## config.mk

```make
export PLATFORM = ihp-sg13g2
export DESIGN_NAME = mod_ctrl
export DESIGN_NICKNAME = d
export VERILOG_FILES = /design/src/rtl/mod_pkg.sv /design/src/rtl/mod_iter_cnt.sv /design/src/rtl/mod_ctrl.sv
export SDC_FILE = /design/constraint.sdc
export NUM_CORES = 1
export LEC_CHECK = 0
export BUFFER_PORTS_ARGS = -buffer_cell sg13g2_buf_2
export CAP_MARGIN = 20
export CORE_ASPECT_RATIO = 0.7
export CORE_MARGIN = 30
export CORE_UTILIZATION = 55
export CTS_CLUSTER_DIAMETER = 40
export DETAILED_ROUTE_END_ITERATION = 8
export PLACE_DENSITY = 0.93
export SLEW_MARGIN = 20
export SYNTH_ARGS = -nofsm -noshare
export SYNTH_HDL_FRONTEND = slang
export SYNTH_HIERARCHICAL = 1
export SYNTH_SLANG_ARGS = --single-unit
```

## constraint.sdc

```tcl
create_clock -name clk -period 2.3 [get_ports clk]
set_input_delay 0.46 -clock clk [delete_from_list [all_inputs] [get_ports clk]]
set_output_delay 0.46 -clock clk [all_outputs]
set_load 0.1 [all_outputs]
```

## src/rtl/mod_pkg.sv

```systemverilog
// Shared definitions for the modulo control unit: FSM state encoding and default counter width.
package mod_pkg;

    typedef enum logic [2:0] {
        S_IDLE = 3'd0,
        S_LOAD = 3'd1,
        S_SUB  = 3'd2,
        S_DONE = 3'd3,
        S_ERR  = 3'd4
    } state_t;

    localparam int unsigned ITER_W_DEF = 32;

endpackage

```

## src/rtl/mod_iter_cnt.sv

```systemverilog
// Subtraction iteration counter: synchronous clear, count enable, terminal-count flag at MAX_ITER.
module mod_iter_cnt
    import mod_pkg::*;
#(
    parameter int unsigned          ITER_W   = ITER_W_DEF,
    parameter logic [ITER_W-1:0]    MAX_ITER = {ITER_W{1'b1}}
) (
    input  logic              clk,
    input  logic              reset,
    input  logic              clr,
    input  logic              en,
    output logic [ITER_W-1:0] count,
    output logic              at_max
);

    always_ff @(posedge clk or posedge reset) begin
        if (reset) begin
            count <= '0;
        end else if (clr) begin
            count <= '0;
        end else if (en) begin
            count <= count + 1'b1;
        end
    end

    // The controller never enables past the limit, so the count cannot wrap.
    assign at_max = (count == MAX_ITER);

endmodule

```

## src/rtl/mod_ctrl.sv

```systemverilog
// Modulo controller: loads A into TEMP, then subtracts B until TEMP < B, reporting done or error.
module mod_ctrl
    import mod_pkg::*;
#(
    parameter int unsigned          ITER_W   = ITER_W_DEF,
    parameter logic [ITER_W-1:0]    MAX_ITER = {ITER_W{1'b1}}
) (
    input  logic              clk,
    input  logic              reset,
    input  logic              start,
    input  logic              b_zero,
    input  logic              less_than_B,
    output logic              save_A,
    output logic              subtract,
    output logic              busy,
    output logic              done,
    output logic              error,
    output logic [ITER_W-1:0] iter_count,
    output logic [2:0]        state_dbg
);

    // Handshake: start is a request sampled only in IDLE (ignored otherwise, never queued);
    // exactly one of done/error pulses for one cycle per accepted request, and the datapath
    // result is valid only while done is high.

    state_t state;
    logic   cnt_clr;
    logic   cnt_at_max;

    assign cnt_clr  = (state == S_IDLE) && start && !b_zero;
    assign subtract = (state == S_SUB) && !less_than_B && !cnt_at_max;

    mod_iter_cnt #(
        .ITER_W   (ITER_W),
        .MAX_ITER (MAX_ITER)
    ) u_iter_cnt (
        .clk    (clk),
        .reset  (reset),
        .clr    (cnt_clr),
        .en     (subtract),
        .count  (iter_count),
        .at_max (cnt_at_max)
    );

    always_ff @(posedge clk or posedge reset) begin
        if (reset) begin
            state <= S_IDLE;
        end else begin
            unique case (state)
                S_IDLE: begin
                    if (start) begin
                        state <= b_zero ? S_ERR : S_LOAD;
                    end
                end
                S_LOAD: state <= S_SUB;
                S_SUB: begin
                    if (less_than_B) begin
                        state <= S_DONE;
                    end else if (cnt_at_max) begin
                        state <= S_ERR;
                    end
                end
                S_DONE:  state <= S_IDLE;
                S_ERR:   state <= S_IDLE;
                default: state <= S_IDLE;
            endcase
        end
    end

    assign save_A    = (state == S_LOAD);
    assign busy      = (state == S_LOAD) || (state == S_SUB);
    assign done      = (state == S_DONE);
    assign error     = (state == S_ERR);
    assign state_dbg = state;

endmodule
```

======== Word-level counts from Yosys, hierarchy flattened ========
Index checks and enable logic that the tools add are counted.
cells by class
  reductions and logical operators ........ 11
  muxes and demuxes ....................... 7
  eq/ne operators ......................... 7
  add/subtract/negate cells ............... 1
operators with widths
  cell                   count
  $mux 32                2
  $add 32x1->32 const B  1
  $eq 32x32->1 const B   1
  $mux 3                 4
  $pmux 3 s3             1
  $eq 3x2->1 const B     2
  $logic_and 1x1->1      4
  $eq 3x1->1 const B     1
  $eq 3x3->1 const B     1
  $logic_not 1->1        3
  $logic_not 3->1        1
  $ne 3x3->1 const B     1
  $ne 2x2->1 const B     1
  $reduce_and 2->1       1
  $reduce_bool 2->1      1
  $logic_or 1x1->1       1
word-level totals
  register bits ........................... 35
  word-level logic and storage cells ...... 28

======== Logic depth before layout (Yosys ltp) ========
Gate-level depths: netlist of the first run.
  depth after elaboration ................. 5
  mapped depth ............................ 13
  gate-level depth less buffers ........... 11

======== Hierarchy ========
The synthesis of the first run kept the hierarchy.
modules (own cells, without submodules)
  module        instances  sequential area each (µm²)  cells each  area each (µm²)
  mod_iter_cnt  1          1,567.6                     171         3,051.8
  mod_ctrl      1          147.0                       25          406.4

======== Least setup slack after synthesis of the first run ========
Ideal clock, no wire load.
  kind .................................... register to register
  start ................................... reg u_iter_cnt.count[14]
  end ..................................... reg u_iter_cnt.count[13]
  setup slack ............................. -0.197 ns
  setup time .............................. 0.124 ns
  required time ........................... 2.176 ns
  stages on the path, launching flop included .. 13
  path buffers ............................ 1
  clock period less this slack ............ 2.497 ns
  data arrival time ....................... 2.374 ns
  cells stage by stage .................... dfrbpq_1 -> nand3_1 -> or4_1 -> buf_4 -> or2_1 -> nor4_1 -> nor4_1 -> and2_1 -> and4_1 -> nand4_1 -> nand2b_1 -> xor2_1 -> nor2_1
on the way
  word-level cells in the longest chain between the ends .. 4
RTL lines
  element                      RTL line            source
  start, declared              mod_iter_cnt.sv:12  output logic [ITER_W-1:0] count,
  start signal, assigned       mod_iter_cnt.sv:22  count <= count + 1'b1;
  $eq 32x32->1                 mod_iter_cnt.sv:27  assign at_max = (count == MAX_ITER);
  via cnt_at_max               mod_ctrl.sv:28      logic cnt_at_max;
  $logic_not 1->1              mod_ctrl.sv:31      assign subtract = (state == S_SUB) && !less_than_B && !cnt_at_max;
  $logic_and 1x1->1            mod_ctrl.sv:31
  via subtract                 mod_ctrl.sv:14      output logic subtract,
  $reduce_bool 2->1 (no line)  --
The timed path passes the listed nets, and every way through them passes these cells.
A chain may end at the register's enable or synchronous reset.

======== Worst setup path in the final report of the first run ========
  start ................................... reg u_iter_cnt.count[20]
  end ..................................... out subtract
on the way
  word-level cells in the longest chain between the ends .. 3
RTL lines
  element            RTL line
  $eq 32x32->1       mod_iter_cnt.sv:27
  via cnt_at_max     mod_ctrl.sv:28
  $logic_not 1->1    mod_ctrl.sv:31
  $logic_and 1x1->1  mod_ctrl.sv:31
  end, declared      mod_ctrl.sv:14
The timed path passes the listed nets, and every way through them passes these cells.

==> impl_results.html, run 1 <==
<table>
<tr><th>Metric</th><th>Value</th></tr>
<tr><th colspan="2">Worst setup path</th></tr>
<tr><td>Crit Reg-Reg Endpoint</td><td>u_iter_cnt/count[25]$_DFFE_PP0P_</td></tr>
<tr><td>Slack of the worst reg-to-reg path</td><td>0.30 ns</td></tr>
<tr><td>Type of element launching the critical path</td><td>register</td></tr>
<tr><td>Kind of critical path</td><td>reg -&gt; out</td></tr>
<tr><td>Required @ worst endpoint</td><td>1.84 ns</td></tr>
<tr><td>Crit Path Max Fanout</td><td>6</td></tr>
<tr><td>Data arrival time of the critical path</td><td>1.65 ns</td></tr>
<tr><td>Worst Setup End Kind</td><td>output port</td></tr>
<tr><td>Number of cells on the worst reg-to-reg path</td><td>11</td></tr>
<tr><td>Launch instance of the worst register-to-register path</td><td>u_iter_cnt/count[14]$_DFFE_PP0P_</td></tr>
<tr><th colspan="2">Floorplan</th></tr>
<tr><td># Taps</td><td>0</td></tr>
<tr><td>Site Rows</td><td>17</td></tr>
<tr><td>Vertical extent of the die</td><td>126 µm</td></tr>
<tr><td>Width of the die</td><td>155 µm</td></tr>
<tr><td>Die outline area</td><td>19600 µm²</td></tr>
<tr><td>Core Footprint</td><td>6050 µm²</td></tr>
<tr><td>Initial Util</td><td>57.2%</td></tr>
<tr><td>Number of I/O pins</td><td>45</td></tr>
<tr><th colspan="2">Finish</th></tr>
<tr><td>Number of inserted diodes</td><td>0</td></tr>
<tr><td>Post-layout nets</td><td>266</td></tr>
<tr><td>Non-filler cells in the finished layout</td><td>264</td></tr>
<tr><td>Proportion of layout cells with a drive suffix above 1</td><td>26.1%</td></tr>
<tr><td>Fill count</td><td>284</td></tr>
<tr><td>Area Overhead vs Synth</td><td>16.5%</td></tr>
<tr><th colspan="2">Global routing</th></tr>
<tr><td>Total Routing Usage GR</td><td>4.92%</td></tr>
<tr><td>Antenna violations before repair</td><td>0</td></tr>
<tr><td>Global-route wire length before repair</td><td>10600 µm</td></tr>
<tr><td>Largest net degree at the start of global routing</td><td>9</td></tr>
<tr><td>Via count of the first global-routing pass</td><td>1565</td></tr>
<tr><td>GRT Residual Overflow</td><td>0</td></tr>
<tr><th colspan="2">STA</th></tr>
<tr><td>Max-slew headroom</td><td>87.7%</td></tr>
<tr><td>Slew Viols, Final</td><td>0</td></tr>
<tr><td>Setup-failing EPs final</td><td>0</td></tr>
<tr><td>Highest Clock Rate</td><td>0.473 GHz</td></tr>
<tr><td>Sum of negative setup slack</td><td>0 ns</td></tr>
<tr><td>Largest clock skew in the final design</td><td>0.00646 ns</td></tr>
<tr><td>Final period utilization</td><td>91.9%</td></tr>
<tr><td>Unrepaired setup endpoints after global routing</td><td>false</td></tr>
<tr><td>Worst hold slack</td><td>0.340 ns</td></tr>
<tr><td>Measured slew at the worst slew-check pin</td><td>0.309 ns</td></tr>
<tr><td>Minimum clock period</td><td>2.11 ns</td></tr>
<tr><td>Number of max-fanout violations in the final report</td><td>0</td></tr>
<tr><td>Fin. Hold Viols</td><td>0</td></tr>
<tr><th colspan="2">Clock tree</th></tr>
<tr><td>Buffers from clock root to sink, at most</td><td>2</td></tr>
<tr><td>Total clock sinks</td><td>35</td></tr>
<tr><td>Source-to-sink clock delay at the later pin of the worst-skew pair</td><td>0.22 ns</td></tr>
<tr><td>Cell at the root of the clock tree</td><td>sg13g2_buf_4</td></tr>
<tr><td>Maximum level of the CTS H-tree</td><td>3</td></tr>
<tr><td>Number of CTS-inserted buffers</td><td>9</td></tr>
<tr><td>CTS tree</td><td>done</td></tr>
<tr><td>Clk pin slew, worst setup/hold paths</td><td>0.04 ns</td></tr>
<tr><th colspan="2">Route</th></tr>
<tr><td>Total via count after detailed routing</td><td>1561</td></tr>
<tr><td>Remaining antenna violation count</td><td>0</td></tr>
<tr><td>Count of TritonRoute iterations in the first routing pass</td><td>4</td></tr>
<tr><td>Routed len/inst</td><td>27.0 µm</td></tr>
<tr><td>Metal2 WL</td><td>4080 µm</td></tr>
<tr><td>Routed Metal3 length</td><td>2930 µm</td></tr>
<tr><td>Routed wire length</td><td>7120 µm</td></tr>
<tr><td>Metal4 WL post-DR</td><td>108 µm</td></tr>
<tr><td>Iteration-0 DRC Markers</td><td>104</td></tr>
<tr><td>Drc violations</td><td>0</td></tr>
<tr><td>Vias per std cell</td><td>5.91</td></tr>
<tr><th colspan="2">Place</th></tr>
<tr><td>Weighted congestion at the end of routability-driven global placement</td><td>0.503</td></tr>
<tr><td>Number of placed instances, taps included</td><td>245</td></tr>
<tr><td>Detailed placement HPWL</td><td>5560 µm</td></tr>
<tr><td>Total of buffers placed on input and output ports</td><td>44</td></tr>
<tr><th colspan="2">Status</th></tr>
<tr><td>Status</td><td>completed</td></tr>
<tr><th colspan="2">Synth</th></tr>
<tr><td>Syn nets</td><td>201</td></tr>
<tr><td>Syn Area/Cell</td><td>17.6 µm²</td></tr>
<tr><td>Syn Std Cell Area</td><td>3460 µm²</td></tr>
<tr><td>Count of state elements after synthesis</td><td>35</td></tr>
<tr><td>Primary flip-flop cell chosen by synthesis mapping</td><td>sg13g2_dfrbpq_1</td></tr>
<tr><td>Number of distinct library cells after synthesis</td><td>29</td></tr>
<tr><td>Sequential element share of the synthesized area</td><td>49.6%</td></tr>
<tr><td>Cell count after synthesis</td><td>196</td></tr>
<tr><td>Synth warn</td><td>4</td></tr>
<tr><th colspan="2">Worst hold path</th></tr>
<tr><td>Type of the tightest min-delay check</td><td>reg -&gt; reg</td></tr>
<tr><td>Hold Path End</td><td>u_iter_cnt/count[29]$_DFFE_PP0P_</td></tr>
<tr><td>Worst min-delay path startpoint</td><td>u_iter_cnt/count[29]$_DFFE_PP0P_</td></tr>
<tr><td>Hold Crit Depth</td><td>2</td></tr>
<tr><th colspan="2">Power</th></tr>
<tr><td>Power per cell area</td><td>401 nW/µm²</td></tr>
<tr><td>Leakage Power</td><td>148 nW</td></tr>
<tr><td>Largest vdd supply drop</td><td>3300 µV</td></tr>
<tr><th colspan="2">Flow run</th></tr>
<tr><td>Max-Cap Viols</td><td>0</td></tr>
</table>
[Yosys cell counts, drive strengths merged (3+ instances only)]
cell	n	area, µm²
nor3	10	98.0
inv	13	70.8
xor2	6	87.1
buf	10	143
nand2	12	90.7
nor2	36	265
dfrbpq	35	1710
xnor2	26	377
and2	3	27.2
nand2b	5	50.8
nand4	4	43.5
or2	4	36.3
nor4	14	240
nand3	6	54.4
and4	5	72.6
[worst max-delay path, stage by stage (launching register included)]
cell and delay, ns:
sg13g2_dfrbpq_1 0.24, sg13g2_nand4_1 0.21, sg13g2_or4_1 0.31, sg13g2_or2_1 0.14, sg13g2_nor4_1 0.16, sg13g2_nor4_1 0.08, sg13g2_and2_2 0.14, sg13g2_buf_4 0.15
[flip-flops by register name (all words and copies together), names as in the netlist]
name,count
u_iter_cnt/count,32
state_dbg,3
[placed cells by master, fill, tap and decap left out, types with 2 or more instances in the layout]
master,n
sg13g2_nor2_1,35
sg13g2_and3_1,2
sg13g2_xnor2_1,26
sg13g2_a21oi_1,2
sg13g2_and4_1,5
sg13g2_nand2b_1,4
sg13g2_nand4_1,4
sg13g2_dfrbpq_2,3
sg13g2_inv_1,18
sg13g2_xor2_1,6
sg13g2_nor4_1,6
sg13g2_nor4_2,8
sg13g2_nand3_1,6
sg13g2_nand2_1,11
sg13g2_and2_1,2
sg13g2_buf_1,20
sg13g2_dfrbpq_1,32
sg13g2_buf_2,43
sg13g2_buf_4,10
sg13g2_or2_1,4
sg13g2_nor3_1,9
[cell type report]
class	count	area [µm²]	share of cell area, %
clock inverter	5	27.2	0.675
inverter	13	70.8	1.76
clock buffer	9	131	3.24
sequential	35	1720	42.7
multi-input combinational	138	1530	38.0
timing repair buffer	64	550	13.6
[power by group]
| part | internal, W | total [W] | switching [W] |
|---|---|---|---|
| clock network | 0.000150 | 0.000296 | 0.000147 |
| logic | 0.0000886 | 0.000410 | 0.000322 |
| registers | 0.000877 | 0.000908 | 0.0000312 |
| total | 0.00112 | 0.00161 | 0.000499 |
[cells by family after synthesis]
group | Yosys count | synth area share [%]
compound gates | 3 | 0.838
buf+inv | 23 | 6.19
flops | 35 | 49.6
xor+xnor | 32 | 13.4
simple gates | 102 | 29.4
mux | 1 | 0.525
[how the worst max path moves through the flow]
stage	slack, ns	end	start	depth (start not counted)
2_1_floorplan	0.06	u_iter_cnt/count[12]$_DFFE_PP0P_	u_iter_cnt/count[8]$_DFFE_PP0P_	11
4_1_cts	0.09	subtract	u_iter_cnt/count[20]$_DFFE_PP0P_	7
6_report	0.19	subtract	u_iter_cnt/count[20]$_DFFE_PP0P_	7
3_3_place_gp	0.39	subtract	u_iter_cnt/count[14]$_DFFE_PP0P_	7
3_5_place_dp	0.29	u_iter_cnt/count[25]$_DFFE_PP0P_	u_iter_cnt/count[14]$_DFFE_PP0P_	11
5_1_grt	0.02	subtract	u_iter_cnt/count[20]$_DFFE_PP0P_	7
[metal layers]
metal / share of wire, % / vias to the layer above / GRT usage, %
Metal1: - / 810 / -
Metal2: 57 / 728 / 12.5
Metal3: 41 / 23 / 7.69
Metal4: 1.5 / 0 / 0.0467
Metal5: 0 / - / 0
[stage by stage]
step	power [W]	cell area (µm²)	utilization (%)	setup WS (ns)
after detailed placement	0.00133	3830	63.4	0.288
final	0.00161	4030	66.7	0.187
after global placement	0.00132	3830	63.4	0.389
after floorplan	0.00127	3470	-	0.0581
after global routing	0.00167	4030	66.7	0.0181
after CTS	0.00162	3990	66.0	0.0908
[repair_timing]
item	in CTS	in global routing
resized for setup	0	1
endpoints found under the setup margin	0	1
hold buffers	0	0
setup buffers	0	5
No activity file was read; power rests on OpenSTA's default activity.
==> inputs of run 2 (changes only) <==
- CELL_PAD_IN_SITES_DETAIL_PLACEMENT: not set -> 1
- CELL_PAD_IN_SITES_GLOBAL_PLACEMENT: not set -> 1
- CORE_ASPECT_RATIO: 0.7 -> 0.6
- CORE_MARGIN: 30 -> 22
- CORE_UTILIZATION: 55 -> 44
==> run 2 against run 1 <==
  * Fmax up 0.78%
  * Hold slack got worse by 0.0060 ns
  * Count of clock-buffer cells in the layout unchanged
  * First-iteration DRC count down 35%
  * Die area fell by 8.7%
  * Design area fell by 0.86%
  * Sequential cell count is the same
  * Worst setup slack improved by 0.016 ns
  * Clock skew is 0.0025 ns lower
  * Critical path type unchanged
  * Largest power group unchanged
==> impl_results.html, run 2 (synthesis results as in run 1) <==
<table>
<tr><th>Metric</th><th>Value</th></tr>
<tr><th colspan="2">Clock tree</th></tr>
<tr><td>Number of CTS-inserted buffers</td><td>9</td></tr>
<tr><td>Source-to-sink clock delay at the later pin of the worst-skew pair</td><td>0.22 ns</td></tr>
<tr><td>CTS tree</td><td>done</td></tr>
<tr><td>Resize count post-CTS</td><td>0</td></tr>
<tr><td>Maximum level of the CTS H-tree</td><td>3</td></tr>
<tr><td>Total clock sinks</td><td>35</td></tr>
<tr><td>Cell at the root of the clock tree</td><td>sg13g2_buf_4</td></tr>
<tr><td>Clk pin slew, worst setup/hold paths</td><td>0.04 ns</td></tr>
<tr><td># hold bufs at CTS</td><td>0</td></tr>
<tr><td>Post-CTS Repair Setup Buffers</td><td>0</td></tr>
<tr><td>Buffers from clock root to sink, at most</td><td>2</td></tr>
<tr><th colspan="2">Worst setup path</th></tr>
<tr><td>Worst Setup End Kind</td><td>output port</td></tr>
<tr><td>Crit-path slowest cell</td><td>sg13g2_or4_1</td></tr>
<tr><td>Type of element launching the critical path</td><td>register</td></tr>
<tr><td>Crit path cell chain</td><td>nand3_1, or4_1, or2_1, nor4_1, nor4_1, and2_2, buf_2</td></tr>
<tr><td>Kind of critical path</td><td>reg -&gt; out</td></tr>
<tr><td>Data arrival time of the critical path</td><td>1.64 ns</td></tr>
<tr><td>Worst path bufs/invs</td><td>1</td></tr>
<tr><td>Required @ worst endpoint</td><td>1.84 ns</td></tr>
<tr><td>Peak per-stage delay on the critical path</td><td>0.26 ns</td></tr>
<tr><td>Family with the most delay on the worst path</td><td>simple AND/OR/NAND/NOR gates</td></tr>
<tr><td>Crit Path Max Fanout</td><td>6</td></tr>
<tr><td>Cell with the most instances on the worst path</td><td>sg13g2_nor4_1</td></tr>
<tr><th colspan="2">STA</th></tr>
<tr><td>Highest Clock Rate</td><td>0.477 GHz</td></tr>
<tr><td>Number of max-fanout violations in the final report</td><td>0</td></tr>
<tr><td>Setup-failing EPs final</td><td>0</td></tr>
<tr><td>Minimum clock period</td><td>2.10 ns</td></tr>
<tr><td>Measured slew at the worst slew-check pin</td><td>0.331 ns</td></tr>
<tr><td>Largest clock skew in the final design</td><td>0.00399 ns</td></tr>
<tr><td>Unrepaired setup endpoints after global routing</td><td>false</td></tr>
<tr><td>Max-slew headroom</td><td>86.8%</td></tr>
<tr><td>Sum of negative setup slack</td><td>0 ns</td></tr>
<tr><td>Final period utilization</td><td>91.2%</td></tr>
<tr><td>Worst hold slack</td><td>0.334 ns</td></tr>
<tr><td>Slew Viols, Final</td><td>0</td></tr>
<tr><td>Fin. Hold Viols</td><td>0</td></tr>
<tr><th colspan="2">Route</th></tr>
<tr><td>Count of TritonRoute iterations in the first routing pass</td><td>4</td></tr>
<tr><td>Iteration-0 DRC Markers</td><td>68</td></tr>
<tr><td>Total via count after detailed routing</td><td>1522</td></tr>
<tr><td>Remaining antenna violation count</td><td>0</td></tr>
<tr><td>Drc violations</td><td>0</td></tr>
<tr><td>Routed len/inst</td><td>27.0 µm</td></tr>
<tr><td>Vias per std cell</td><td>5.85</td></tr>
<tr><td>Routed wire length</td><td>7020 µm</td></tr>
<tr><th colspan="2">Finish</th></tr>
<tr><td>Number of inserted diodes</td><td>0</td></tr>
<tr><td>Post-layout nets</td><td>262</td></tr>
<tr><td>Combined area of the multi-input logic cells</td><td>1530 µm²</td></tr>
<tr><td>Area used by sequential logic in the layout</td><td>1720 µm²</td></tr>
<tr><td>Highest-count cells in the layout ignoring fill and taps</td><td>sg13g2_buf_2, sg13g2_nor2_1, sg13g2_dfrbpq_1, sg13g2_xnor2_1, sg13g2_inv_1</td></tr>
<tr><td>Largest register FFs</td><td>32</td></tr>
<tr><td>Most common cell after layout, fill and taps aside</td><td>sg13g2_buf_2</td></tr>
<tr><td>Largest Register</td><td>u_iter_cnt/count</td></tr>
<tr><td>Proportion of layout cells with a drive suffix above 1</td><td>26.5%</td></tr>
<tr><td>Fill count</td><td>507</td></tr>
<tr><td>Area Overhead vs Synth</td><td>15.5%</td></tr>
<tr><th colspan="2">Floorplan</th></tr>
<tr><td>Die outline area</td><td>17900 µm²</td></tr>
<tr><td>Initial Util</td><td>47.1%</td></tr>
<tr><td>Vertical extent of the die</td><td>113 µm</td></tr>
<tr><td>Site Rows</td><td>17</td></tr>
<tr><td>Core Footprint</td><td>7340 µm²</td></tr>
<tr><td># Taps</td><td>0</td></tr>
<tr><td>Number of I/O pins</td><td>45</td></tr>
<tr><td>Width of the die</td><td>158 µm</td></tr>
<tr><th colspan="2">Place</th></tr>
<tr><td>Total of buffers placed on input and output ports</td><td>44</td></tr>
<tr><td>Detailed placement HPWL</td><td>5680 µm</td></tr>
<tr><td>Weighted congestion at the end of routability-driven global placement</td><td>0.510</td></tr>
<tr><th colspan="2">Global routing</th></tr>
<tr><td>Largest net degree at the start of global routing</td><td>9</td></tr>
<tr><td>Via count of the first global-routing pass</td><td>1682</td></tr>
<tr><td>GRT Residual Overflow</td><td>0</td></tr>
<tr><td>Global-route wire length before repair</td><td>11300 µm</td></tr>
<tr><td>Antenna violations before repair</td><td>0</td></tr>
<tr><td>Total Routing Usage GR</td><td>5.72%</td></tr>
<tr><th colspan="2">Worst hold path</th></tr>
<tr><td>Type of the tightest min-delay check</td><td>reg -&gt; reg</td></tr>
<tr><th colspan="2">Flow run</th></tr>
<tr><td>Max-Cap Viols</td><td>0</td></tr>
<tr><th colspan="2">Power</th></tr>
<tr><td>Largest vdd supply drop</td><td>3250 µV</td></tr>
<tr><td>Power per cell area</td><td>403 nW/µm²</td></tr>
<tr><td>Leakage Power</td><td>196 nW</td></tr>
<tr><th colspan="2">Status</th></tr>
<tr><td>Status</td><td>completed</td></tr>
</table>
[run 2: cell type report]
cell class | count | share of cell area [%]
flip-flops and latches | 35 | 43.1
repair buffers | 60 | 12.9
inverters | 13 | 1.77
clock inverters | 5 | 0.681
multi-input cells | 138 | 38.3
clock buffers | 9 | 3.27
[run 2: where the power goes]
part,switching (W),internal (W),total [W]
clock network,0.000144,0.000150,0.000294
registers,0.0000295,0.000877,0.000907
logic,0.000324,0.0000869,0.000411
total,0.000498,0.00111,0.00161
[run 2: final timing paths]
| path | to | startpoint | slack, ns | cells past startpoint |
|---|---|---|---|---|
| worst max-delay path | subtract | u_iter_cnt/count[15]$_DFFE_PP0P_ | 0.20 | 7 |
| worst min-delay path | u_iter_cnt/count[16]$_DFFE_PP0P_ | u_iter_cnt/count[16]$_DFFE_PP0P_ | 0.33 | 2 |
| worst max register to register | u_iter_cnt/count[27]$_DFFE_PP0P_ | u_iter_cnt/count[15]$_DFFE_PP0P_ | 0.28 | 12 |
| worst min register to register | u_iter_cnt/count[16]$_DFFE_PP0P_ | u_iter_cnt/count[16]$_DFFE_PP0P_ | 0.33 | 2 |
| max in group asynchronous | u_iter_cnt/count[9]$_DFFE_PP0P_ | reset | 1.26 | 4 |
| min in group asynchronous | state_dbg[1]$_DFFE_PP0P_ | reset | 0.50 | 2 |
[run 2: per-stage QoR]
step	util [%]	setup WS [ns]	power, W	instances	area (µm²)
after floorplan	-	0.0581	0.00127	196	3470
after CTS	54.4	0.199	0.00162	260	4000
after detailed placement	52.3	0.314	0.00133	246	3840
after global placement	52.3	0.439	0.00132	246	3840
after global routing	54.4	0.0556	0.00167	260	4000
final	54.4	0.203	0.00161	260	4000
[run 2: layer usage]
layer | part of all wire, % | wire, µm | up-vias | global-route usage, %
Metal4 | 0.78 | 55 | 0 | 0
Metal1 | - | - | 802 | -
Metal3 | 45 | 3160 | 18 | 8.99
Metal2 | 54 | 3800 | 702 | 14.7
Metal5 | 0 | 0 | - | 0
[run 2: tightest hold or removal path, cell delays in order (launching register included)]
cell and delay, ns:
sg13g2_dfrbpq_2 0.20, sg13g2_xnor2_1 0.08, sg13g2_nor2_1 0.03
==> inputs of run 3 (changes only) <==
- BUFFER_PORTS_ARGS: -buffer_cell sg13g2_buf_2 -> not set
- CORE_UTILIZATION: 44 -> 49
- DONT_BUFFER_PORTS: not set -> 1
- PLACE_DENSITY: 0.93 -> 0.91
==> run 3 against run 2 <==
  * Final cell count down 2.3%
  * First-iteration DRC count down 31%
  * Register-to-register slack about the same
  * Global-route usage up 0.16 points
  * Die area fell by 6.9%
  * Combinational power fell by 2%
  * Fmax fell by 0.98%
  * Via count down 2.5%
  * Critical path depth unchanged
  * Core utilization increased by 1.4 points
  * Count of clock-buffer cells in the layout is the same
  * Sequential power shrank 2%
  * Critical endpoint unchanged
  * Highest routed layer unchanged
==> impl_results.html, run 3 (synthesis results as in run 1) <==
<table>
<tr><th>Metric</th><th>Value</th></tr>
<tr><th colspan="2">Route</th></tr>
<tr><td>Iteration-0 DRC Markers</td><td>47</td></tr>
<tr><td>Routed wire length</td><td>6920 µm</td></tr>
<tr><td>Drc violations</td><td>0</td></tr>
<tr><td>Vias per std cell</td><td>5.84</td></tr>
<tr><td>Routed len/inst</td><td>27.2 µm</td></tr>
<tr><td>Count of TritonRoute iterations in the first routing pass</td><td>4</td></tr>
<tr><td>Total via count after detailed routing</td><td>1484</td></tr>
<tr><td>Remaining antenna violation count</td><td>0</td></tr>
<tr><th colspan="2">STA</th></tr>
<tr><td>Unrepaired setup endpoints after global routing</td><td>false</td></tr>
<tr><td>Setup-failing EPs final</td><td>0</td></tr>
<tr><td>Largest clock skew in the final design</td><td>0.00421 ns</td></tr>
<tr><td>Number of max-fanout violations in the final report</td><td>0</td></tr>
<tr><td>Highest Clock Rate</td><td>0.472 GHz</td></tr>
<tr><td>Sum of negative setup slack</td><td>0 ns</td></tr>
<tr><td>Final period utilization</td><td>92.1%</td></tr>
<tr><td>Minimum clock period</td><td>2.12 ns</td></tr>
<tr><td>Measured slew at the worst slew-check pin</td><td>0.550 ns</td></tr>
<tr><td>Fin. Hold Viols</td><td>0</td></tr>
<tr><td>Max-slew headroom</td><td>78.1%</td></tr>
<tr><td>Slew Viols, Final</td><td>0</td></tr>
<tr><th colspan="2">Finish</th></tr>
<tr><td>Proportion of layout cells with a drive suffix above 1</td><td>10.2%</td></tr>
<tr><td>Final design area excluding fillers</td><td>3870 µm²</td></tr>
<tr><td>Largest register FFs</td><td>32</td></tr>
<tr><td>Number of inserted diodes</td><td>0</td></tr>
<tr><td>Highest-count cells in the layout ignoring fill and taps</td><td>sg13g2_buf_1, sg13g2_nor2_1, sg13g2_dfrbpq_1, sg13g2_xnor2_1, sg13g2_inv_1</td></tr>
<tr><td>Area Overhead vs Synth</td><td>12.0%</td></tr>
<tr><td>Post-layout nets</td><td>256</td></tr>
<tr><td>Largest Register</td><td>u_iter_cnt/count</td></tr>
<tr><td>Most common cell after layout, fill and taps aside</td><td>sg13g2_buf_1</td></tr>
<tr><th colspan="2">Worst setup path</th></tr>
<tr><td>Crit path cell chain</td><td>nand4_1, or4_1, or2_1, nor4_1, nor4_1, and2_2, buf_2</td></tr>
<tr><td>Worst Setup End Kind</td><td>output port</td></tr>
<tr><td>Kind of critical path</td><td>reg -&gt; out</td></tr>
<tr><td>Required @ worst endpoint</td><td>1.84 ns</td></tr>
<tr><td>Type of element launching the critical path</td><td>register</td></tr>
<tr><td>Crit-path slowest cell</td><td>sg13g2_or4_1</td></tr>
<tr><td>Peak per-stage delay on the critical path</td><td>0.32 ns</td></tr>
<tr><td>Data arrival time of the critical path</td><td>1.66 ns</td></tr>
<tr><td>Worst path bufs/invs</td><td>1</td></tr>
<tr><td>Crit Path Max Fanout</td><td>7</td></tr>
<tr><td>Family with the most delay on the worst path</td><td>simple AND/OR/NAND/NOR gates</td></tr>
<tr><td>Cell with the most instances on the worst path</td><td>sg13g2_nor4_1</td></tr>
<tr><th colspan="2">Power</th></tr>
<tr><td>Leakage Power</td><td>177 nW</td></tr>
<tr><td>Largest vdd supply drop</td><td>2230 µV</td></tr>
<tr><td>Power per cell area</td><td>410 nW/µm²</td></tr>
<tr><th colspan="2">Place</th></tr>
<tr><td>Weighted congestion at the end of routability-driven global placement</td><td>0.514</td></tr>
<tr><td>Detailed placement HPWL</td><td>5630 µm</td></tr>
<tr><td>Dpl cell area</td><td>3710 µm²</td></tr>
<tr><td>Total of buffers placed on input and output ports</td><td>0</td></tr>
<tr><th colspan="2">Floorplan</th></tr>
<tr><td>Initial Util</td><td>49.8%</td></tr>
<tr><td>Core Footprint</td><td>6940 µm²</td></tr>
<tr><td>Number of I/O pins</td><td>45</td></tr>
<tr><td>Width of the die</td><td>152 µm</td></tr>
<tr><td>Vertical extent of the die</td><td>109 µm</td></tr>
<tr><td>Die outline area</td><td>16600 µm²</td></tr>
<tr><td>Site Rows</td><td>17</td></tr>
<tr><td># Taps</td><td>0</td></tr>
<tr><th colspan="2">Global routing</th></tr>
<tr><td>Via count of the first global-routing pass</td><td>1631</td></tr>
<tr><td>Total Routing Usage GR</td><td>5.88%</td></tr>
<tr><td>Global-route wire length before repair</td><td>11100 µm</td></tr>
<tr><td>Largest net degree at the start of global routing</td><td>9</td></tr>
<tr><td>GRT Residual Overflow</td><td>0</td></tr>
<tr><td>Antenna violations before repair</td><td>0</td></tr>
<tr><th colspan="2">Clock tree</th></tr>
<tr><td>Maximum level of the CTS H-tree</td><td>3</td></tr>
<tr><td>Number of CTS-inserted buffers</td><td>9</td></tr>
<tr><td>Clk pin slew, worst setup/hold paths</td><td>0.04 ns</td></tr>
<tr><td>Buffers from clock root to sink, at most</td><td>2</td></tr>
<tr><td>Total clock sinks</td><td>35</td></tr>
<tr><td>CTS tree</td><td>done</td></tr>
<tr><td># hold bufs at CTS</td><td>0</td></tr>
<tr><td>Post-CTS Repair Setup Buffers</td><td>0</td></tr>
<tr><td>Cell at the root of the clock tree</td><td>sg13g2_buf_4</td></tr>
<tr><td>Source-to-sink clock delay at the later pin of the worst-skew pair</td><td>0.22 ns</td></tr>
<tr><td>Resize count post-CTS</td><td>0</td></tr>
<tr><th colspan="2">Flow run</th></tr>
<tr><td>Max-Cap Viols</td><td>0</td></tr>
<tr><th colspan="2">Worst hold path</th></tr>
<tr><td>Type of the tightest min-delay check</td><td>in -&gt; reg</td></tr>
<tr><th colspan="2">Status</th></tr>
<tr><td>Status</td><td>completed</td></tr>
</table>
run 3: power by group:
part	internal [W]	switching [W]
Clock	0.000150	0.000145
Combinational	0.0000699	0.000332
Sequential	0.000877	0.0000136
Total	0.00110	0.000491
run 3: path summary, 6_finish.rpt:
path | slack, ns | cells after the start | start | endpoint
min reg2reg | 0.42 | 4 | u_iter_cnt/count[26]$_DFFE_PP0P_ | u_iter_cnt/count[30]$_DFFE_PP0P_
max in group asynchronous | 1.24 | 3 | reset | u_iter_cnt/count[9]$_DFFE_PP0P_
min in group asynchronous | 0.42 | 1 | reset | state_dbg[0]$_DFFE_PP0P_
max | 0.18 | 7 | u_iter_cnt/count[21]$_DFFE_PP0P_ | subtract
min | 0.37 | 2 | start | state_dbg[0]$_DFFE_PP0P_
max reg2reg | 0.27 | 11 | u_iter_cnt/count[21]$_DFFE_PP0P_ | u_iter_cnt/count[24]$_DFFE_PP0P_
run 3: cell type report:
type | instances | area, µm²
multi-input combinational | 138 | 1530
clock buffer | 9 | 131
fill | 483 | 3070
timing repair buffer | 54 | 394
sequential | 35 | 1720
clock inverter | 5 | 27.2
inverter | 13 | 70.8
run 3: layer usage:
| metal | wire length [µm] | part of all wire [%] | track usage [%] |
|---|---|---|---|
| Metal2 | 3870 | 56 | 14.5 |
| Metal3 | 3020 | 44 | 9.59 |
| Metal4 | 31 | 0.45 | 0 |
| Metal5 | 0 | 0 | 0 |
run 3: stage by stage:
stage	std cells	power, W	hold slack, ns	setup WS, ns	utilization, %
2_1_floorplan	196	0.00127	0.465	0.0581	-
3_3_place_gp	240	0.00129	0.404	0.400	53.5
3_5_place_dp	240	0.00130	0.413	0.301	53.5
4_1_cts	254	0.00159	0.353	0.0788	55.8
5_1_grt	254	0.00164	0.350	0.0637	55.8
6_report	254	0.00159	0.372	0.183	55.8
